===== config.mk =====
export PLATFORM = asap7
export DESIGN_NAME = uart_pkt_parser
export DESIGN_NICKNAME = d
export VERILOG_FILES = /design/src/rtl/uart_pkg.sv /design/src/rtl/uart_pkt_buf.sv /design/src/rtl/uart_pkt_parser.sv
export SDC_FILE = /design/constraint.sdc
export NUM_CORES = 1
export LEC_CHECK = 0
export BUFFER_PORTS_ARGS = -buffer_cell BUFx4_ASAP7_75t_R
export CORE_ASPECT_RATIO = 1.5
export CORE_MARGIN = 1
export CORE_UTILIZATION = 50
export CORNER = TC
export DETAILED_ROUTE_END_ITERATION = 8
export PLACE_DENSITY = 0.67
export SKIP_LAST_GASP = 1
export SLEW_MARGIN = 20
export SYNTH_ARGS = -nofsm -noshare
export SYNTH_HDL_FRONTEND = slang
export SYNTH_SLANG_ARGS = --single-unit

===== constraint.sdc =====
# times in ps, capacitances in fF
create_clock -name Clk -period 1110 [get_ports Clk]
set_clock_uncertainty 5 [all_clocks]
set_input_delay 166.5 -clock Clk [delete_from_list [all_inputs] [get_ports Clk]]
set_output_delay 166.5 -clock Clk [all_outputs]
set_load 1 [all_outputs]

===== src/rtl/uart_pkg.sv =====
// Shared definitions for the UART packet parser: FSM state type, error codes,
// default sync marker and the buffer address-width helper.
package uart_pkg;

  typedef enum logic [2:0] {
    ST_HUNT,
    ST_LEN,
    ST_PAYLOAD,
    ST_CKSUM,
    ST_SEND
  } state_e;

  localparam logic [1:0] ERR_LEN     = 2'd1;
  localparam logic [1:0] ERR_CKSUM   = 2'd2;
  localparam logic [1:0] ERR_TIMEOUT = 2'd3;

  localparam logic [7:0] DEFAULT_SYNC_BYTE = 8'hA5;

  // Address width for a buffer of the given depth; never narrower than one bit.
  function automatic int unsigned buf_addr_w(input int unsigned depth);
    return (depth > 1) ? $clog2(depth) : 1;
  endfunction

endpackage


===== src/rtl/uart_pkt_buf.sv =====
// Payload byte RAM: one write port and one registered read port with
// write-through bypass so a same-cycle write to the read address is seen.
module uart_pkt_buf
  import uart_pkg::*;
#(
  parameter int unsigned MAX_LEN = 16,
  parameter int unsigned AW      = buf_addr_w(MAX_LEN)
) (
  input  logic          clk_i,
  input  logic          rst_i,
  input  logic          we_i,
  input  logic [AW-1:0] wr_addr_i,
  input  logic [7:0]    wr_data_i,
  input  logic          rd_en_i,
  input  logic [AW-1:0] rd_addr_i,
  output logic [7:0]    rd_data_o
);

  logic [7:0] mem_q [MAX_LEN];
  logic [7:0] rd_q;

  always_ff @(posedge clk_i) begin
    if (we_i) begin
      mem_q[wr_addr_i] <= wr_data_i;
    end
  end

  always_ff @(posedge clk_i) begin
    if (rst_i) begin
      rd_q <= '0;
    end else if (rd_en_i) begin
      if (we_i && (wr_addr_i == rd_addr_i)) begin
        rd_q <= wr_data_i;
      end else begin
        rd_q <= mem_q[rd_addr_i];
      end
    end
  end

  assign rd_data_o = rd_q;

endmodule


===== src/rtl/uart_pkt_parser.sv =====
// Framed-packet parser behind the UART receiver: SYNC, LEN, payload[, CKSUM],
// then a valid/ready payload stream. Define UART_PKT_CKSUM_EN to verify the checksum.
module uart_pkt_parser
  import uart_pkg::*;
#(
  parameter int unsigned MAX_LEN      = 16,
  parameter logic [7:0]  SYNC_BYTE    = DEFAULT_SYNC_BYTE,
  parameter int unsigned TIMEOUT_CLKS = 312510
) (
  input  logic       Clk,
  input  logic       Rst,
  input  logic       Data_Valid,
  input  logic [7:0] Rx_Byte,
  output logic [7:0] Pkt_Byte,
  output logic       Pkt_Valid,
  output logic       Pkt_Last,
  input  logic       Pkt_Ready,
  output logic       Err,
  output logic [1:0] Err_Code,
  output logic       Ovr,
  output logic       Busy
);

  localparam int unsigned IDX_W = $clog2(MAX_LEN + 1);
  localparam int unsigned AW    = buf_addr_w(MAX_LEN);
  localparam int unsigned TO_W  = $clog2(TIMEOUT_CLKS);

  state_e             state_q, state_d;
  logic [IDX_W-1:0]   len_q, len_d;
  logic [IDX_W-1:0]   idx_q, idx_d;
  logic [TO_W-1:0]    to_q, to_d;
  logic               valid_q, valid_d;
  logic               last_q, last_d;
  logic               err_q, err_d;
  logic [1:0]         code_q, code_d;
  logic               ovr_q, ovr_d;
  logic               busy_q, busy_d;
`ifdef UART_PKT_CKSUM_EN
  logic [7:0]         sum_q, sum_d;
`endif

  logic               hs;
  logic               counting;
  logic               expire;
  logic               len_bad;
  logic [IDX_W-1:0]   idx_inc;
  logic [IDX_W-1:0]   len_m1;
  logic [TO_W-1:0]    to_inc;
  logic               buf_we;
  logic [IDX_W-1:0]   rd_idx;

  always_comb begin
    hs       = valid_q && Pkt_Ready;
    idx_inc  = idx_q + IDX_W'(1);
    len_m1   = len_q - IDX_W'(1);
    to_inc   = to_q + TO_W'(1);
    len_bad  = (Rx_Byte == 8'd0) || (32'(Rx_Byte) > MAX_LEN);
    counting = (state_q == ST_LEN) || (state_q == ST_PAYLOAD) || (state_q == ST_CKSUM);
    // An arriving byte always beats a simultaneous expiry.
    expire   = counting && !Data_Valid && (to_inc == TO_W'(TIMEOUT_CLKS - 1));
    to_d     = (Data_Valid || !counting) ? '0 : to_inc;

    state_d  = state_q;
    len_d    = len_q;
    idx_d    = idx_q;
    valid_d  = valid_q;
    last_d   = last_q;
    err_d    = 1'b0;
    code_d   = code_q;
    ovr_d    = 1'b0;
    buf_we   = 1'b0;
    rd_idx   = '0;
`ifdef UART_PKT_CKSUM_EN
    sum_d    = sum_q;
`endif

    case (state_q)
      ST_HUNT: begin
        if (Data_Valid && (Rx_Byte == SYNC_BYTE)) begin
          state_d = ST_LEN;
        end
      end
      ST_LEN: begin
        if (Data_Valid) begin
          if (len_bad) begin
            err_d   = 1'b1;
            code_d  = ERR_LEN;
            state_d = ST_HUNT;
          end else begin
            len_d   = IDX_W'(Rx_Byte);
            idx_d   = '0;
            state_d = ST_PAYLOAD;
`ifdef UART_PKT_CKSUM_EN
            sum_d   = Rx_Byte;
`endif
          end
        end else if (expire) begin
          err_d   = 1'b1;
          code_d  = ERR_TIMEOUT;
          state_d = ST_HUNT;
        end
      end
      ST_PAYLOAD: begin
        if (Data_Valid) begin
          buf_we = 1'b1;
          idx_d  = idx_inc;
`ifdef UART_PKT_CKSUM_EN
          sum_d  = sum_q + Rx_Byte;
          if (idx_inc == len_q) begin
            state_d = ST_CKSUM;
          end
`else
          // Read port prefetches buffer[0] now; the bypass covers L == 1.
          if (idx_inc == len_q) begin
            state_d = ST_SEND;
            idx_d   = '0;
            valid_d = 1'b1;
            last_d  = (len_q == IDX_W'(1));
          end
`endif
        end else if (expire) begin
          err_d   = 1'b1;
          code_d  = ERR_TIMEOUT;
          state_d = ST_HUNT;
        end
      end
      ST_CKSUM: begin
`ifdef UART_PKT_CKSUM_EN
        if (Data_Valid) begin
          if ((sum_q + Rx_Byte) == 8'd0) begin
            state_d = ST_SEND;
            idx_d   = '0;
            valid_d = 1'b1;
            last_d  = (len_q == IDX_W'(1));
          end else begin
            err_d   = 1'b1;
            code_d  = ERR_CKSUM;
            state_d = ST_HUNT;
          end
        end else if (expire) begin
          err_d   = 1'b1;
          code_d  = ERR_TIMEOUT;
          state_d = ST_HUNT;
        end
`else
        state_d = ST_HUNT;
`endif
      end
      ST_SEND: begin
        rd_idx = idx_q;
        if (hs && last_q) begin
          valid_d = 1'b0;
          last_d  = 1'b0;
          idx_d   = '0;
          state_d = (Data_Valid && (Rx_Byte == SYNC_BYTE)) ? ST_LEN : ST_HUNT;
        end else begin
          if (hs) begin
            idx_d  = idx_inc;
            rd_idx = idx_inc;
            last_d = (idx_inc == len_m1);
          end
          if (Data_Valid) begin
            ovr_d = 1'b1;
          end
        end
      end
      default: begin
        state_d = ST_HUNT;
      end
    endcase

    busy_d = (state_d != ST_HUNT);
  end

  always_ff @(posedge Clk) begin
    if (Rst) begin
      state_q <= ST_HUNT;
      len_q   <= '0;
      idx_q   <= '0;
      to_q    <= '0;
      valid_q <= 1'b0;
      last_q  <= 1'b0;
      err_q   <= 1'b0;
      code_q  <= '0;
      ovr_q   <= 1'b0;
      busy_q  <= 1'b0;
`ifdef UART_PKT_CKSUM_EN
      sum_q   <= '0;
`endif
    end else begin
      state_q <= state_d;
      len_q   <= len_d;
      idx_q   <= idx_d;
      to_q    <= to_d;
      valid_q <= valid_d;
      last_q  <= last_d;
      err_q   <= err_d;
      code_q  <= code_d;
      ovr_q   <= ovr_d;
      busy_q  <= busy_d;
`ifdef UART_PKT_CKSUM_EN
      sum_q   <= sum_d;
`endif
    end
  end

  uart_pkt_buf #(
    .MAX_LEN (MAX_LEN),
    .AW      (AW)
  ) u_buf (
    .clk_i     (Clk),
    .rst_i     (Rst),
    .we_i      (buf_we),
    .wr_addr_i (AW'(idx_q)),
    .wr_data_i (Rx_Byte),
    .rd_en_i   (state_d == ST_SEND),
    .rd_addr_i (AW'(rd_idx)),
    .rd_data_o (Pkt_Byte)
  );

  assign Pkt_Valid = valid_q;
  assign Pkt_Last  = last_q;
  assign Err       = err_q;
  assign Err_Code  = code_q;
  assign Ovr       = ovr_q;
  assign Busy      = busy_q;

endmodule


==> summary.md, run 1 <==
| Metric | Value |
|---|---|
| Status | `completed` |
| Tot GR Track Use | `9.73%` |
| Final Critical Period | `644 ps` |
| CP endpoint kind | `register` |
| Syn Area/Cell | `0.134 um^2` |
| Complex-gate fraction of the synthesized area | `25.8%` |
| XOR/XNOR Fraction of Synth Area | `2.63%` |
| CTS buffer count | `17` |
| Synth-to-layout area growth | `5.87%` |
| Final Hold Viols | `0` |
| Post-Syn Instances | `966` |
| Routed WL per cell | `2.43 um` |
| Most frequent cell after synthesis | `DFFHQNx1` |
| Mapped Nets | `978` |
| Layout cell share with drive strength beyond 1 | `19.5%` |
| Simple-gate share of the synthesized area | `25.6%` |
| CTS tree | `done` |
| Die width | `15.1 um` |
| CTS H-tree depth | `4` |
| Site row count | `72` |
| Vias | `8,646` |
| Post-DP HPWL | `1790 um` |
| Worst Path Arrival | `716 ps` |
| First-pass GRT wire length | `4070 um` |
| Vias in the first global route | `7,598` |
| Storage cell area | `51.0 um^2` |
| Post-DRT Antenna Nets | `0` |
| Core Area | `254 um^2` |
| Die area | `328 um^2` |
| Clock sink count | `175` |
| Leakage Power | `130 nW` |
| Unrepaired setup endpoints after global routing | `no` |
| Fmax | `1550 MHz` |
| Total congestion overflow | `0` |
| Final WL | `2640 um` |
| HP Class | `reg2reg` |
| Max Buffers Root-to-Sink | `2` |
| Starting density of the core | `50.8%` |
| Syn Std Cell Area | `129 um^2` |
| Latest clock arrival within the worst-skew pair | `87 ps` |
| Synth unique cells | `36` |
| Synth Flop Type | `DFFHQNx1` |
| CP Launch Type | `input port` |
| Ys Warns | `1` |
| PortBufs | `26` |
| Area contributors post-synth | `DFFHQNx1 (40%), AO21x1 (8.5%), NOR2x1 (8.0%)` |
| Vias/cell | `7.96` |
| Die Y | `21.7 um` |
| Main combinational cell family by area after synthesis | `compound AO/OA/AOI/OAI gates` |
| Adder-cell share of the synthesized area | `0%` |
| Post-synthesis sequential area ratio | `39.5%` |
| Fillers | `1,299` |
| CTS hold repair buffers | `0` |
| Most frequent cells after synthesis | `DFFHQNx1 (175), AO21x1 (126), NOR2x1 (118), AND3x1 (104), BUFx2 (77)` |
| Measured slew at the worst slew-check pin | `221 ps` |
| Gpl congestion | `0.579` |
| N_diodes | `0` |
| CTS Root Cell | `BUFx4` |
| Data required, critical path | `1182 ps` |
| Tot Pwr | `0.000382 W` |
| Worst Setup Path Type | `in2reg` |
| #FFs+latches synth | `175` |
| # setup viols final | `0` |
| Power density cells | `2800 mW/mm^2` |
| Crit share post-route | `58.0%` |
| Yosys top cell area share | `39.5%` |
| First DRT Iteration DRCs | `232` |
| Maximum vdd drop | `1370 uV` |
| Worst rel slew slack | `31.1%` |
| Final setup TNS | `0 ps` |
| # DRC | `0` |
| Ys async rst share | `0%` |
| Dpl cell area | `130 um^2` |
| Max-cap violations | `0` |
| Post-CTS Repair Setup Buffers | `0` |
| Largest net degree at the start of global routing | `79` |
| Max Slew Vio Count | `0` |
| Yosys top cell by area | `DFFHQNx1` |
| CTS clk-pin slew, worst paths | `16 ps` |
| Final Instance Area | `137 um^2` |
| I/O pin count | `27` |
| Area of the multi-input gates | `69.8 um^2` |
| CP Max Fanout | `61` |
| Layout net count | `942` |
| Post_cts resized | `0` |
| TritonRoute pass-1 iters | `4` |
## path summary, 6_finish.rpt
path          startpoint                  to  slack (ps)  cells past startpoint
max            Pkt_Ready  u_buf.rd_data_o[1]         466                      9
min          Err_Code[1]         Err_Code[1]          54                      1
max reg2reg     idx_q[0]  u_buf.rd_data_o[1]         473                      7
min reg2reg  Err_Code[1]         Err_Code[1]          54                      1
## through the flow
stage | util, % | hold slack, ps | instances | setup slack [ps]
3_5_place_dp | 51.2 | 53.8 | 1055 | 394
5_1_grt | 53.8 | 56.3 | 1086 | 463
2_1_floorplan | - | 51.9 | 966 | 673
6_report | 53.8 | 53.8 | 1086 | 466
4_1_cts | 53.8 | 54.3 | 1086 | 486
3_3_place_gp | 51.2 | 54.2 | 1055 | 399
## final cells by class
cell class / count / area share, %
multi-input combinational: 663 / 51.1
clock buffer: 25 / 4.34
sequential: 175 / 37.3
clock inverter: 6 / 0.555
inverter: 43 / 1.41
timing repair buffer: 30 / 2.24
tap: 144 / 3.07
## cell families after synthesis
group / after synthesis
simple gates: 365
buf+inv: 128
xor+xnor: 21
flops: 175
compound gates: 277
## power by group
group,switching (W),total (W),internal [W]
clock network,0.0000731,0.000190,0.000117
registers,0.0000000632,0.000187,0.000186
logic,0.00000446,0.00000587,0.00000133
total,0.0000777,0.000382,0.000304
## state kept, by name, indices dropped and copies added, names as in the netlist, 2 cells and up
name,count
to_q,19
u_buf.rd_data_o,8
idx_q,5
u_buf.mem_q,128
len_q,5
Err_Code,2
state_q,3
## cells in the final DEF, fill, tap and decap left out, drive strengths merged
cell type	count
XNOR2	12
AO32	2
AO31	9
OR4	13
NOR2	118
NAND3	2
BUF	55
NOR3	1
OA33	14
AND3	104
OA31	1
INV	48
OR3	13
DFFHQN	175
NAND2	50
OA211	13
CKINVDC	1
AND2	19
AO21	126
OAI21	6
AOI21	8
AND5	3
OA21	33
XOR2	9
AO221	7
OR2	11
AND4	25
AOI211	58
OR5	6
## routing by layer
| layer | global-route usage (%) | wire length, um | part of all wire, % | vias up |
|---|---|---|---|---|
| M7 | 0.0340 | 0 | 0 | - |
| M5 | 2.98 | 68 | 2.6 | 0 |
| M2 | 22.7 | 1050 | 40 | 4795 |
| M4 | 1.95 | 182 | 6.9 | 45 |
| M3 | 19.7 | 1330 | 51 | 459 |
| M1 | - | - | - | 3347 |
| M6 | 0.0194 | 0 | 0 | 0 |
## worst max-delay path, cell delays in order
cell and delay [ps]:
BUFx4 24, INVx1 9, OR4x1 71, XNOR2x2 107, NAND2x1 132, BUFx6f 57
AOI211x1 38, OA33x2 49, AO31x2 21
Note: power is estimated with default switching activity, not from simulation.
==> run 2: changes to the inputs <==
==> constraint.sdc (replaced) <==
# times in ps, capacitances in fF
create_clock -name Clk -period 655 [get_ports Clk]
set_clock_uncertainty 5 [all_clocks]
set_input_delay 98.25 -clock Clk [delete_from_list [all_inputs] [get_ports Clk]]
set_output_delay 98.25 -clock Clk [all_outputs]
set_load 1 [all_outputs]
==> run 2 against run 1 <==
Critical endpoint is now u_buf.rd_data_o[4]. Count of clock-buffer cells in the layout increased by 1. Global-route usage increased by 0.81 points. Flip-flop and latch count unchanged. Cell count increased by 0.18%. Utilization decreased by 0.12 points. Largest power group is now registers. First-iteration DRC count increased by 17%. Via count decreased by 0.44%.
==> summary.md, run 2 (synthesized netlist as in run 1, its figures left out) <==
| Metric | Value |
|---|---|
| # DRC | `0` |
| Post-CTS Repair Setup Buffers | `0` |
| Power density cells | `4560 mW/mm^2` |
| Max Slew Vio Count | `0` |
| CTS buffer count | `17` |
| Gpl congestion | `0.589` |
| Worst Setup Path Type | `reg2reg` |
| Top reg by flops | `u_buf.mem_q` |
| Die area | `328 um^2` |
| Max-cap violations | `0` |
| Pre-CTS WS | `142 ps` |
| Final worst slack | `138 ps` |
| Commonest non-fill, non-tap cell in the layout | `DFFHQNx1` |
| Hold endpoint | `Busy` |
| Starting density of the core | `50.8%` |
| Sequential fraction of design power | `50.8%` |
| Routed WL per cell | `2.58 um` |
| CP Cell Sequence | `OR4x1 > XNOR2x2 > NAND2x1 > BUFx6f > OA211x2 > OR5x1 > NAND2x1` |
| Tot GR Track Use | `10.5%` |
| Die width | `15.1 um` |
| CP endpoint kind | `register` |
| Final Hold Viols | `0` |
| Power share of the combinational group | `1.7%` |
| Core Area | `254 um^2` |
| Fmax | `1930 MHz` |
| Most frequent CP cell | `NAND2x1` |
| Final WL | `2810 um` |
| Switching power | `0.000133 W` |
| Maximum vdd drop | `1840 uV` |
| Vias in the first global route | `7,791` |
| CTS tree | `done` |
| Total congestion overflow | `0` |
| Largest net degree at the start of global routing | `78` |
| Vias/cell | `7.91` |
| Final Critical Period | `517 ps` |
| Post-DRT Antenna Nets | `0` |
| Data required, critical path | `723 ps` |
| Status | `completed` |
| Critical path's largest stage delay | `99 ps` |
| Max reg flops | `128` |
| CTS hold repair buffers | `0` |
| Synth-to-layout area growth | `5.64%` |
| Site row count | `72` |
| CP Max Fanout | `59` |
| Measured slew at the worst slew-check pin | `222 ps` |
| First DRT Iteration DRCs | `272` |
| PortBufs | `26` |
| Commonest cells after routing, fill and taps aside | `DFFHQNx1 (175), AO21x1 (126), NOR2x1 (118), AND3x1 (104), AOI211x1 (58)` |
| CTS Root Cell | `BUFx4` |
| Critical R2R Launch | `idx_q[0]` |
| Critical R2R Capture | `u_buf.rd_data_o[4]` |
| CP Launch Type | `register` |
| Worst Path Arrival | `585 ps` |
| Crit share post-route | `79.0%` |
| FF-to-FF setup slack | `138 ps` |
| TritonRoute pass-1 iters | `4` |
| First-pass GRT wire length | `4320 um` |
| Vias | `8,608` |
| Clock sink count | `175` |
| Unrepaired setup endpoints after global routing | `no` |
| CTS H-tree depth | `4` |
| Final setup TNS | `0 ps` |
| Fillers | `1,339` |
| HP Class | `in2reg` |
| Max stage delay cell, worst path | `DFFHQNx1` |
| N_diodes | `0` |
| Worst r2r path cells | `7` |
| Worst rel slew slack | `30.7%` |
| Leakage Power | `129 nW` |
| Max Buffers Root-to-Sink | `2` |
| Hold Path Depth | `2` |
| Post_cts resized | `0` |
| Clock group share of total power | `47.6%` |
| Hold path start | `Rst` |
| Tot Pwr | `0.000622 W` |
| Post-DP HPWL | `1870 um` |
| # setup viols final | `0` |
| Die Y | `21.7 um` |
| Internal | `0.000489 W` |
| CTS clk-pin slew, worst paths | `17 ps` |
| Switching share of power | `21.4%` |
| Layout net count | `943` |
| I/O pin count | `27` |
| Layout cell share with drive strength beyond 1 | `19.7%` |
| Latest clock arrival within the worst-skew pair | `87 ps` |
==> run 2: worst max-delay path by stage <==
stage,start,end,slack (ps),cells after the start
2_1_floorplan,to_q[0],Err_Code[1],276,8
6_report,idx_q[0],u_buf.rd_data_o[4],138,7
5_1_grt,idx_q[0],u_buf.rd_data_o[6],129,7
4_1_cts,idx_q[2],u_buf.rd_data_o[6],154,7
3_3_place_gp,Pkt_Ready,u_buf.rd_data_o[4],146,9
3_5_place_dp,Pkt_Ready,u_buf.rd_data_o[4],142,9
==> run 2: layout make-up <==
type	count	area, um^2	share of cell area (%)
multi-input combinational	663	69.8	51.2
sequential	175	51.0	37.4
clock buffer	26	5.26	3.86
tap	144	4.20	3.08
timing repair buffer	31	3.15	2.31
inverter	43	1.92	1.41
clock inverter	6	1.04	0.759
==> run 2: metrics by stage <==
step / hold slack, ps / cell area, um^2 / util (%) / instances
after global placement: 54.0 / 130 / 51.2 / 1056
after global routing: 29.2 / 136 / 53.7 / 1088
final: 36.6 / 136 / 53.7 / 1088
after floorplan: 51.9 / 129 / - / 966
after CTS: 31.7 / 136 / 53.7 / 1088
after detailed placement: 54.6 / 130 / 51.2 / 1056
==> run 2: worst max-delay path, delay by kind of cell (launching register included) <==
kind | cells | cell delay, ps
simple gates | 4 | 173
compound gates | 1 | 50
buf+inv | 1 | 50
flops | 1 | 99
xor+xnor | 1 | 89
==> run 2: power groups by stage <==
stage | logic, W | registers [W] | clock network, W
after floorplan | 0.00000700 | 0.000327 | 0
after global placement | 0.0000104 | 0.000327 | 0
after detailed placement | 0.0000103 | 0.000327 | 0
after CTS | 0.0000104 | 0.000316 | 0.000298
after global routing | 0.0000108 | 0.000315 | 0.000308
final | 0.0000103 | 0.000316 | 0.000296
==> run 2: metal layers <==
metal,wire [um],vias to the layer above,GRT usage (%)
M5,87,0,3.37
M3,1480,406,22.5
M7,0,-,0
M6,0,0,0
M4,192,51,2.46
M2,1050,4801,22.8
M1,-,3350,-
==> run 3: changes to the inputs <==
--- a/config.mk
+++ b/config.mk
@@ -5,13 +5,14 @@
 export SDC_FILE = /design/constraint.sdc
 export NUM_CORES = 1
 export LEC_CHECK = 0
+export ABC_AREA = 1
 export BUFFER_PORTS_ARGS = -buffer_cell BUFx4_ASAP7_75t_R
 export CORE_ASPECT_RATIO = 1.5
 export CORE_MARGIN = 1
 export CORE_UTILIZATION = 50
 export CORNER = TC
 export DETAILED_ROUTE_END_ITERATION = 8
-export PLACE_DENSITY = 0.67
+export PLACE_DENSITY = 0.7
 export SKIP_LAST_GASP = 1
 export SLEW_MARGIN = 20
 export SYNTH_ARGS = -nofsm -noshare
==> constraint.sdc (replaced) <==
# times in ps, capacitances in fF
create_clock -name Clk -period 440 [get_ports Clk]
set_clock_uncertainty 5 [all_clocks]
set_input_delay 66 -clock Clk [delete_from_list [all_inputs] [get_ports Clk]]
set_output_delay 66 -clock Clk [all_outputs]
set_load 1 [all_outputs]
==> run 3 against run 2 <==
Setup slack got worse by 96 ps. Largest power group unchanged. Global-route usage fell by 0.078 points. Critical path type unchanged. Critical path depth grew 4.
==> summary.md, run 3 <==
| Metric | Value |
|---|---|
| Layout cell share with drive strength beyond 1 | `18.0%` |
| Commonest non-fill, non-tap cell in the layout | `DFFHQNx1` |
| PortBufs | `26` |
| Die Y | `23.2 um` |
| Data required, critical path | `507 ps` |
| Vias in the first global route | `9,010` |
| Power density cells | `6030 mW/mm^2` |
| Mapped Nets | `1,223` |
| CTS tree | `done` |
| TritonRoute pass-1 iters | `6` |
| Hold Path Depth | `2` |
| Switching share of power | `22.3%` |
| Latest clock arrival within the worst-skew pair | `88 ps` |
| Hold path start | `Data_Valid` |
| # setup viols final | `0` |
| Most frequent cell after synthesis | `DFFHQNx1` |
| Syn Area/Cell | `0.124 um^2` |
| Crit share post-route | `90.6%` |
| Clock sink count | `175` |
| Synth-to-layout area growth | `6.02%` |
| Worst Setup Path Type | `reg2reg` |
| Starting density of the core | `50.7%` |
| Storage cell area | `51.0 um^2` |
| Final Critical Period | `398 ps` |
| Yosys top cell area share | `33.9%` |
| HP Class | `in2reg` |
| #FFs+latches synth | `175` |
| Unrepaired setup endpoints after global routing | `no` |
| Post-synthesis sequential area ratio | `33.9%` |
| Post-DP HPWL | `2310 um` |
| Area contributors post-synth | `DFFHQNx1 (34%), AO21x1 (8.7%), NOR2x1 (8.6%)` |
| Final Hold Viols | `0` |
| Die width | `16.2 um` |
| Ys Warns | `1` |
| Status | `completed` |
| Commonest cells after routing, fill and taps aside | `DFFHQNx1 (175), AO21x1 (149), NOR2x1 (148), INVx1 (139), AOI21x1 (109)` |
| Top reg by flops | `u_buf.mem_q` |
| Die area | `376 um^2` |
| Measured slew at the worst slew-check pin | `173 ps` |
| CP endpoint kind | `register` |
| Sequential fraction of design power | `49.5%` |
| CP Launch Type | `register` |
| Fillers | `1,563` |
| Critical R2R Capture | `u_buf.rd_data_o[7]` |
| Layout net count | `1,220` |
| Area of the multi-input gates | `85.4 um^2` |
| Max-cap violations | `0` |
| Tot GR Track Use | `10.5%` |
| Worst Path Arrival | `466 ps` |
| Clock group share of total power | `46.7%` |
| Vias | `9,889` |
| Routed WL per cell | `2.30 um` |
| XOR/XNOR Fraction of Synth Area | `1.95%` |
| Internal | `0.000747 W` |
| I/O pin count | `27` |
| Synth Flop Type | `DFFHQNx1` |
| CTS clk-pin slew, worst paths | `17 ps` |
| Post-DRT Antenna Nets | `0` |
| Power share of the combinational group | `3.8%` |
| Final Util | `53.7%` |
| FF-to-FF setup slack | `42 ps` |
| Gpl congestion | `0.564` |
| Max reg flops | `128` |
| Adder-cell share of the synthesized area | `0%` |
| Critical R2R Launch | `idx_q[0]` |
| CTS H-tree depth | `4` |
| Vias/cell | `7.18` |
| Worst rel slew slack | `45.9%` |
| Post-Syn Instances | `1,211` |
| Site row count | `78` |
| CTS buffer count | `17` |
| Max Buffers Root-to-Sink | `2` |
| CP Max Fanout | `45` |
| Hold endpoint | `Ovr` |
| N_diodes | `0` |
| Final Instance Area | `159 um^2` |
| Final WL | `3170 um` |
| Leakage Power | `156 nW` |
| # DRC | `0` |
| Most frequent cells after synthesis | `DFFHQNx1 (175), AO21x1 (149), NOR2x1 (148), INVx1 (139), AOI21x1 (109)` |
| Ys async rst share | `0%` |
| Core Area | `297 um^2` |
| Synth unique cells | `33` |
| Largest net degree at the start of global routing | `46` |
| Main combinational cell family by area after synthesis | `simple AND/OR/NAND/NOR gates` |
| Tot Pwr | `0.000962 W` |
| Final setup TNS | `0 ps` |
| Post-CTS Repair Setup Buffers | `0` |
| Yosys top cell by area | `DFFHQNx1` |
| Fmax | `2510 MHz` |
| Worst r2r path cells | `11` |
| Maximum vdd drop | `2870 uV` |
| First DRT Iteration DRCs | `171` |
| CTS Root Cell | `BUFx4` |
| Syn Std Cell Area | `150 um^2` |
| First-pass GRT wire length | `4840 um` |
| Simple-gate share of the synthesized area | `28.2%` |
| Max Slew Vio Count | `0` |
| Dpl cell area | `153 um^2` |
| Total congestion overflow | `0` |
| Complex-gate fraction of the synthesized area | `26.7%` |
| Switching power | `0.000215 W` |
==> run 3: critical path, cell delays in order (launching register included) <==
cell	delay [ps]
DFFHQNx1	78
INVx2	31
XOR2x2	47
NAND2x2	14
BUFx6f	33
INVx2	52
OAI21x1	18
AOI21x1	17
OAI21x1	13
AOI21x1	17
OAI21x1	13
AOI21x1	16
==> run 3: worst max path at each step <==
stage	startpoint	end	cells after the start
2_1_floorplan	Rx_Byte[7]	idx_q[0]	9
3_3_place_gp	Pkt_Ready	u_buf.rd_data_o[2]	13
3_5_place_dp	Pkt_Ready	u_buf.rd_data_o[1]	12
4_1_cts	idx_q[0]	u_buf.rd_data_o[0]	11
6_report	idx_q[0]	u_buf.rd_data_o[7]	11
5_1_grt	idx_q[0]	u_buf.rd_data_o[0]	11
==> run 3: cell type report <==
type,count,share of cell area [%]
Inverter,149,4.31
Multi-Input combinational cell,813,53.6
Clock buffer,25,3.33
Timing Repair Buffer,52,3.26
Clock inverter,7,0.667
Tap cell,156,2.85
Sequential cell,175,32.0
==> run 3: per-stage QoR <==
stage,setup slack [ps],hold WS [ps],cells
after global routing,38.9,3.00,1377
after floorplan,113,46.5,1211
after CTS,58.5,6.23,1377
after detailed placement,59.9,48.5,1344
after global placement,61.1,48.3,1344
final,41.5,9.10,1377
==> run 3: timing repair <==
action	4_1_cts	5_1_grt
resized for setup	0	0
hold buffers	1	0
hold endpoints to repair	3	0
==> run 3: cell families after synthesis <==
| family | after synthesis |
|---|---|
| DFF | 175 |
| buffers and inverters | 223 |
| AOI/OAI and AO/OA | 389 |
| xor gates and xnor gates | 18 |
| and+or+nand+nor | 406 |
==> run 3: power by group through the flow <==
stage / Sequential (W) / Clock [W] / Combinational [W]
global placement: 0.000492 / 0 / 0.0000363
finish: 0.000476 / 0.000449 / 0.0000367
floorplan: 0.000492 / 0 / 0.0000279
detailed placement: 0.000492 / 0 / 0.0000365
CTS: 0.000476 / 0.000451 / 0.0000367
global route: 0.000475 / 0.000467 / 0.0000381
==> run 3: layer usage <==
layer  GRT usage [%]  up-vias  routed length, um  part of all wire (%)
M1                 -     3911                  -                     -
M2              20.0     5571               1080                    34
M3              25.7      365               1870                    59
M4              1.83       42                167                   5.3
M5              2.40        0                 58                   1.8
M6                 0        0                  0                     0
M7                 0        -                  0                     0
